$ cat src/rtl/washer_pkg.sv
// Shared washer definitions: run-state encoding
// and counter widths used by run_ctrl and the timer block.
package washer_pkg;

  typedef enum logic [1:0] {
    RS_IDLE  = 2'b00,
    RS_RUN   = 2'b01,
    RS_PAUSE = 2'b10,
    RS_DONE  = 2'b11
  } run_state_e;

  localparam int SEC_W  = 27;
  localparam int BEEP_W = 4;

endpackage

$ cat src/rtl/sec_tick.sv
// Enabled divider: one-cycle tick every N enabled
// cycles; the count restarts whenever en drops.
module sec_tick
  import washer_pkg::*;
#(
  parameter int N = 100_000_000
) (
  input  logic clk,
  input  logic rst_n,
  input  logic en,
  output logic tick
);

  logic [SEC_W-1:0] r_cnt;
  logic             w_last;

  assign w_last = (r_cnt == SEC_W'(N - 1));
  assign tick   = en & w_last;

  // count while enabled, wrap at N-1, clear when idle
  always_ff @(posedge clk or negedge rst_n) begin
    if (!rst_n) begin
      r_cnt <= '0;
    end else if (!en) begin
      r_cnt <= '0;
    end else if (w_last) begin
      r_cnt <= '0;
    end else begin
      r_cnt <= r_cnt + 1'b1;
    end
  end

endmodule

$ cat src/rtl/run_ctrl.sv
// Washer run-state controller: start/pause key,
// run LED with pause blink, timed end-of-cycle beep.
module run_ctrl
  import washer_pkg::*;
#(
  parameter int N      = 100_000_000,
  parameter int BEEP_S = 5
) (
  input  logic       clk,
  input  logic       rst_n,
  input  logic       power_light,
  input  logic       start_pause,
  input  logic [6:0] rest_time,
  output logic [1:0] run_state,
  output logic       run_led,
  output logic       done_beep
);

  localparam logic [SEC_W-1:0] BLINK_LAST =
    SEC_W'(N / 2 - 1);
  localparam logic [BEEP_W-1:0] BEEP_LAST =
    BEEP_W'(BEEP_S - 1);

  run_state_e        r_state;
  logic              r_hist;
  logic              r_led;
  logic              r_beep;
  logic [BEEP_W-1:0] r_beep_sec;
  logic [SEC_W-1:0]  r_blink;
  logic              w_press;
  logic              w_zero;
  logic              w_sec_en;
  logic              w_sec_tick;

  assign w_press  = start_pause & ~r_hist;
  assign w_zero   = (rest_time == 7'd0);
  assign w_sec_en = power_light & (r_state == RS_DONE);

  sec_tick #(
    .N (N)
  ) u_sec_tick (
    .clk   (clk),
    .rst_n (rst_n),
    .en    (w_sec_en),
    .tick  (w_sec_tick)
  );

  assign run_state = r_state;
  assign run_led   = r_led;
  assign done_beep = r_beep;

  // run-state FSM with registered LED/beep outputs
  always_ff @(posedge clk or negedge rst_n) begin
    if (!rst_n) begin
      r_state    <= RS_IDLE;
      r_hist     <= 1'b1;
      r_led      <= 1'b0;
      r_beep     <= 1'b0;
      r_beep_sec <= '0;
      r_blink    <= '0;
    end else begin
      r_hist <= start_pause;
      if (!power_light) begin
        r_state    <= RS_IDLE;
        r_led      <= 1'b0;
        r_beep     <= 1'b0;
        r_beep_sec <= '0;
        r_blink    <= '0;
      end else begin
        unique case (r_state)
          RS_IDLE: begin
            if (w_press && !w_zero) begin
              r_state <= RS_RUN;
              r_led   <= 1'b1;
            end
          end
          RS_RUN: begin
            if (w_zero) begin
              r_state    <= RS_DONE;
              r_led      <= 1'b1;
              r_beep     <= 1'b1;
              r_beep_sec <= '0;
            end else if (w_press) begin
              r_state <= RS_PAUSE;
              r_led   <= 1'b1;
              r_blink <= '0;
            end
          end
          RS_PAUSE: begin
            if (w_press) begin
              r_blink <= '0;
              r_led   <= 1'b1;
              if (w_zero) begin
                r_state    <= RS_DONE;
                r_beep     <= 1'b1;
                r_beep_sec <= '0;
              end else begin
                r_state <= RS_RUN;
              end
            end else if (r_blink == BLINK_LAST) begin
              r_blink <= '0;
              r_led   <= ~r_led;
            end else begin
              r_blink <= r_blink + 1'b1;
            end
          end
          RS_DONE: begin
            if (w_press ||
                (w_sec_tick &&
                 r_beep_sec == BEEP_LAST)) begin
              r_state    <= RS_IDLE;
              r_led      <= 1'b0;
              r_beep     <= 1'b0;
              r_beep_sec <= '0;
            end else if (w_sec_tick) begin
              r_beep_sec <= r_beep_sec + 1'b1;
            end
          end
        endcase
      end
    end
  end

endmodule

$ cat config.mk
export PLATFORM = ihp-sg13g2
export DESIGN_NAME = run_ctrl
export DESIGN_NICKNAME = d
export VERILOG_FILES = /design/src/rtl/washer_pkg.sv /design/src/rtl/sec_tick.sv /design/src/rtl/run_ctrl.sv
export SDC_FILE = /design/constraint.sdc
export NUM_CORES = 1
export LEC_CHECK = 0
export BUFFER_PORTS_ARGS = -buffer_cell sg13g2_buf_2
export CORE_UTILIZATION = 25
export CTS_CLUSTER_DIAMETER = 40
export DETAILED_ROUTE_END_ITERATION = 10
export PLACE_DENSITY_LB_ADDON = 0.3
export SYNTH_ARGS = -nofsm -noshare
export SYNTH_HDL_FRONTEND = slang
export SYNTH_SLANG_ARGS = --single-unit
$ cat constraint.sdc
create_clock -name clk -period 2.2 [get_ports clk]
set_clock_uncertainty 0.2 [all_clocks]
set_input_delay 0.44 -clock clk [delete_from_list [all_inputs] [get_ports clk]]
set_output_delay 0.44 -clock clk [all_outputs]
set_load 0.05 [all_outputs]
==> impl_metrics.py, run 1 <==
metrics = {
    "status": {
        "status": "complete, but fails checks",
        "violations": "fanout limit",
    },
    "power": {
        "seqPwrFrac": 0.493,
        "power_frac_clock": 0.475,
        "power.density_nw_per_um2": 445,
        "leakage_uw": 1.11,
        "pwr-share-comb": 0.032,
        "peakVddDrop_uv": 5630,
        "p_sw_uw": 496,
        "internal_power_uw": 2680,
        "switching_share": 0.156,
    },
    "hold_path": {
        "min_path_type": "input port to flip-flop",
        "hold_start": "start_pause",
        "whs_path_depth": 2,
        "min_delay_worst_endpoint": "r_hist",
    },
    "critical_path": {
        "cp.arrival_ps": 1800,
        "worst-setup-path-type": "flip-flop to flip-flop",
        "r2r-start": "r_blink[1]",
        "cp-start-kind": "flip-flop",
        "end_kind": "flip-flop",
        "r2r_slack_ps": 380,
        "cp_max_fo": 8,
        "rr_worst_depth": 7,
        "critPathRequiredTime_ps": 2170,
        "r2r_end": "r_blink[23]",
    },
    "floorplanning": {
        "tap_cells": 0,
        "rows": 41,
        "ios": 15,
        "die_x_microns": 192,
        "core-area_sq_um": 24300,
        "initial_utilization": 0.253,
        "die_y_microns": 192,
        "dieArea_sq_um": 36800,
    },
    "detailed_routing": {
        "wirelength_microns": 10600,
        "vias": 2812,
        "wl_per_cell_microns": 25.2,
        "drt-initial-drc-count": 252,
        "ant_nets": 0,
        "drc": 0,
        "vias_per_cell": 6.66,
        "drt_first_pass_iters": 6,
    },
    "synth": {
        "synth_area_sq_um": 6140,
        "synthCells": 374,
        "synth-seq-cells": 63,
        "syn_nets": 385,
        "ys_warn_count": 1,
        "synth.avg_cell_area_sq_um": 16.4,
        "ys_seq_area_frac": 0.502,
        "synth_cell_types": 32,
    },
    "clock_network": {
        "clk_pin_slew_worst_paths_ps": 30,
        "cts_hold_buffers": 0,
        "cts.sink_count": 63,
        "cts_tree": "done",
        "clock_latency_ps": 290,
        "cts_resized": 0,
        "cts.path.max_buffers": 2,
        "cts_root_buf": "buf_8",
        "htreeDepth": 4,
        "numCtsBuffers": 17,
        "postCtsSetupRepairBufs": 0,
    },
    "cells_and_area": {
        "fillCellCount": 1590,
        "final_nets": 434,
        "syn_to_final_growth_pct": 16.2,
        "layout_common_cells": "63 x dfrbpq_1, 45 x nor2_1, 35 x nand2_1",
        "stdcell_area_sq_um": 7140,
        "final_layout_size_suffix_gt1_frac": 0.0900,
        "layout_commonest_cell": "dfrbpq_1",
        "num_antenna_cells": 0,
    },
    "sta": {
        "setup_viol": 0,
        "drv_fanout": 1,
        "tns_ps": 0,
        "finalHoldViolations": 0,
        "rsz0062_at_grt": "false",
        "setup_slack_ps": 378,
        "timing.slew.headroom": 0.836,
        "timing.final.crit_share": 0.828,
        "worst_slew_pin_slew_ps": 411,
        "slew_violations": 0,
        "min_period_ps": 1820,
        "max_freq_mhz": 549,
    },
    "place": {
        "dp_hpwl_microns": 7850,
        "dp_slack_ps": 264,
        "gp_congestion": 0.440,
        "postPlaceCellArea_sq_um": 6380,
        "io_buffer_count": 14,
    },
    "grt": {
        "grt_use_total": 0.0420,
        "antenna_found_initial": 0,
        "grt_max_degree": 17,
        "grt_first_pass_wirelength_microns": 18100,
        "grt-ovfl-total": 0,
        "grt_pass1_vias": 2892,
    },
    "run": {
        "drv_cap": 0,
    },
}
-- kinds of logic after synthesis --
logic type,after synthesis,share of synthesized area
AND/OR/NAND/NOR,185,0.280
flip-flops,63,0.502
AO/OA/AOI/OAI,62,0.102
multiplexers,4,0.0118
XOR/XNOR,32,0.0756
buffers and inverters,28,0.0286
-- how the worst max path moves through the flow --
stage | startpoint | endpoint | slack (ps) | cells after the start
finish | r_blink[1] | r_blink[23] | 380 | 7
global route | r_blink[1] | r_blink[23] | 270 | 7
CTS | r_blink[1] | r_blink[23] | 400 | 7
detailed placement | rest_time[3] | r_blink[11] | 260 | 8
global placement | rest_time[3] | r_blink[8] | 350 | 8
floorplan | rest_time[3] | r_beep_sec[3] | 560 | 7
-- area by class of cell --
cell class	count	area (sq um)	area share
clock inverter	1	5.44	0.000763
multi-input combinational	283	2880	0.404
sequential	63	3090	0.432
timing repair buffer	40	316	0.0442
inverter	18	98.0	0.0137
clock buffer	17	749	0.105
-- cell usage after synthesis --
library cell | number | area [sq um]
nand2_1 | 35 | 254
nor2_2 | 1 | 10.9
nor3_2 | 1 | 16.3
dfrbpq_1 | 63 | 3090
nor2_1 | 45 | 327
xnor2_1 | 13 | 189
mux2_1 | 4 | 72.6
a221oi_1 | 2 | 29.0
a21o_1 | 11 | 140
nor2b_1 | 3 | 27.2
buf_1 | 7 | 50.8
buf_2 | 3 | 27.2
o21ai_1 | 26 | 236
nor4_2 | 3 | 65.3
a21oi_2 | 1 | 14.5
xor2_1 | 19 | 276
inv_1 | 18 | 98.0
and2_1 | 9 | 81.6
or4_1 | 2 | 29.0
or2_1 | 2 | 18.1
or3_1 | 1 | 12.7
nand2b_1 | 6 | 54.4
nand2_2 | 1 | 10.9
a21oi_1 | 18 | 163
a22oi_1 | 4 | 43.4
nor3_1 | 9 | 81.6
nand4_1 | 15 | 163
nand3_1 | 24 | 218
and3_1 | 3 | 38.1
and4_1 | 10 | 145
nor4_1 | 14 | 152
nand3b_1 | 1 | 12.7
-- registers in the layout, summed over array words and instances, names as in the netlist --
| name | cells |
|---|---|
| r_blink | 27 |
| u_sec_tick.r_cnt | 27 |
| r_beep_sec | 4 |
| run_state | 2 |
| done_beep | 1 |
| r_hist | 1 |
| run_led | 1 |
-- power groups by stage --
stage,Sequential [uW],Clock (uW),Combinational (uW)
floorplan,1590,0,44.2
global placement,1580,0,101
detailed placement,1580,0,102
CTS,1570,1530,102
global route,1570,1580,113
finish,1570,1510,102
-- metrics by stage --
step | hold WS [ps] | total power, uW | utilization | instances
global placement | 82.7 | 1680 | 0.263 | 404
finish | 74.9 | 3170 | 0.294 | 422
CTS | 69.7 | 3190 | 0.294 | 422
global route | 70.7 | 3260 | 0.294 | 422
detailed placement | 107 | 1680 | 0.263 | 404
floorplan | 67.6 | 1630 | - | 374
-- per-layer routing --
layer   wire [microns]  vias to the layer above  GRT usage  share of wire
Metal1               -                     1468          -              -
Metal5               0                        -          0              0
Metal3            4820                       44     0.0668           0.45
Metal4             165                        0          0          0.016
Metal2            5640                     1300      0.105           0.53
-- critical path: stages, from the launching register on --
cell      delay (ps)
dfrbpq_1         230
and4_1           270
nand2_2          170
nor4_1           280
nor2_1           170
buf_1            140
a21o_1           120
a21o_1           110
No activity file was read; power rests on OpenSTA's default activity.
==> run 2: changes to the inputs <==
Clock period 2.2 ns to 1.54 ns, I/O delays scaled along.
==> impl_metrics.py, run 2 (synthesis results as in run 1) <==
metrics = {
    "place": {
        "postPlaceCellArea_sq_um": 6910,
        "io_buffer_count": 14,
        "dp_slack_ps": -147,
        "dp_hpwl_microns": 8330,
        "gp_congestion": 0.441,
    },
    "cells_and_area": {
        "finalCoreUtilization": 0.331,
        "stdcell_area_sq_um": 8030,
        "syn_to_final_growth_pct": 30.7,
        "final_nets": 525,
        "layout_commonest_cell": "buf_1",
        "layout_common_cells": "95 x buf_1, 53 x dfrbpq_1, 43 x nor2_1",
        "num_antenna_cells": 0,
        "reg.largest.list": "r_blink x27, u_sec_tick.r_cnt x27, r_beep_sec x4",
        "final_layout_size_suffix_gt1_frac": 0.172,
    },
    "critical_path": {
        "critPathBufInv": 2,
        "critPathRequiredTime_ps": 1510,
        "cp-start-kind": "flip-flop",
        "cp_max_fo": 5,
        "r2r_slack_ps": -30,
        "crit_slowest_cell": "a21o_2",
        "worst-setup-path-type": "flip-flop to flip-flop",
        "path_cells": "nand4_1 -> nor4_2 -> nand4_1 -> a21o_2 -> buf_8 -> buf_1 -> a21o_1",
        "crit_top_cell": "nand4_1",
        "end_kind": "flip-flop",
        "crit_family": "simple AND/OR/NAND/NOR gates",
        "cp.arrival_ps": 1550,
        "critPathMaxStageDelay_ps": 220,
    },
    "grt": {
        "antenna_found_initial": 0,
        "grt_use_total": 0.0427,
        "grt_first_pass_wirelength_microns": 18400,
        "grt-ovfl-total": 0,
        "grt_pass1_vias": 3120,
        "grt_max_degree": 17,
    },
    "power": {
        "power.density_nw_per_um2": 564,
        "leakage_uw": 1.06,
        "peakVddDrop_uv": 11500,
    },
    "floorplanning": {
        "rows": 41,
        "ios": 15,
        "initial_utilization": 0.253,
        "core-area_sq_um": 24300,
        "die_x_microns": 192,
        "die_y_microns": 192,
        "tap_cells": 0,
        "dieArea_sq_um": 36800,
    },
    "sta": {
        "setup_slack_ps": -33.2,
        "timing.final.crit_share": 1.02,
        "rsz0062_at_grt": "true",
        "timing.slew.headroom": 0.901,
        "slew_violations": 0,
        "max_freq_mhz": 636,
        "worst_slew_pin_slew_ps": 249,
        "min_period_ps": 1570,
        "tns_ps": -77.1,
        "setup_viol": 5,
        "drv_fanout": 1,
        "finalHoldViolations": 0,
    },
    "detailed_routing": {
        "drc": 0,
        "vias_per_cell": 5.95,
        "wl_per_cell_microns": 22.0,
        "drt_first_pass_iters": 4,
        "drt-initial-drc-count": 150,
        "ant_nets": 0,
        "wirelength_microns": 11300,
        "vias": 3051,
    },
    "hold_path": {
        "min_path_type": "input port to flip-flop",
    },
    "clock_network": {
        "numCtsBuffers": 17,
        "clock_latency_ps": 290,
        "clk_pin_slew_worst_paths_ps": 30,
        "cts_hold_buffers": 0,
        "cts.path.max_buffers": 2,
        "cts_root_buf": "buf_8",
        "cts_tree": "done",
        "cts.sink_count": 63,
        "htreeDepth": 4,
    },
    "status": {
        "status": "complete, but fails checks",
        "violations": "fanout limit, setup timing",
    },
    "run": {
        "drv_cap": 0,
    },
}
-- run 2: changes by cell type in the layout (fill, tap and decap cells not counted), moves of 3 or more --
cell,previous run,this run
buf_4,0,4
dfrbpq_2,0,10
buf_1,26,95
nor4_2,3,10
dfrbpq_1,63,53
buf_8,1,4
nor4_1,14,7
buf_2,14,29
-- run 2: per-layer routing --
| metal | track usage | routed length, microns | vias to the layer above |
|---|---|---|---|
| Metal1 | - | - | 1654 |
| Metal2 | 0.104 | 6290 | 1367 |
| Metal3 | 0.0704 | 4900 | 28 |
| Metal4 | 0 | 102 | 2 |
| Metal5 | 0 | 2 | - |
-- run 2: area by class of cell --
class	count	area, sq um
multi-input combinational	283	2990
timing repair buffer	131	1080
clock buffer	17	749
fill	1581	16200
inverter	18	98.0
clock inverter	1	5.44
sequential	63	3100
-- run 2: stage by stage --
stage	hold WS (ps)	power, uW	std cells
floorplan	67.6	2330	374
global placement	82.6	2410	471
detailed placement	87.0	2410	472
CTS	0.912	4560	491
global route	6.13	4670	513
finish	7.80	4530	513
-- run 2: worst register-to-register path, delay by kind of cell, from the launching register on --
| family | cells | stage delay, ps |
|---|---|---|
| compound gates | 2 | 320 |
| buf+inv | 2 | 160 |
| flops | 1 | 190 |
| simple gates | 3 | 590 |
-- run 2: repair_timing --
item,4_1_cts,5_1_grt
endpoints found under the setup margin,10,28
resized for setup,7,31
setup buffers,1,22
pin swaps,7,32
-- run 2: path summary, 6_finish.rpt --
kind,start,endpoint,cells past startpoint
max in group asynchronous,rst_n,r_blink[21],4
worst max-delay path,u_sec_tick.r_cnt[3],r_beep_sec[0],7
worst min register to register,r_blink[24],r_blink[24],2
worst max register to register,u_sec_tick.r_cnt[3],r_beep_sec[0],7
min in group asynchronous,rst_n,r_blink[5],1
worst min-delay path,start_pause,r_hist,3
-- run 2: report_power, final --
part / internal, uW / total, uW / switching, uW
combinational: 59.5 / 167 / 108
clock: 1550 / 2130 / 576
sequential: 2230 / 2240 / 7.00
total: 3840 / 4530 / 691
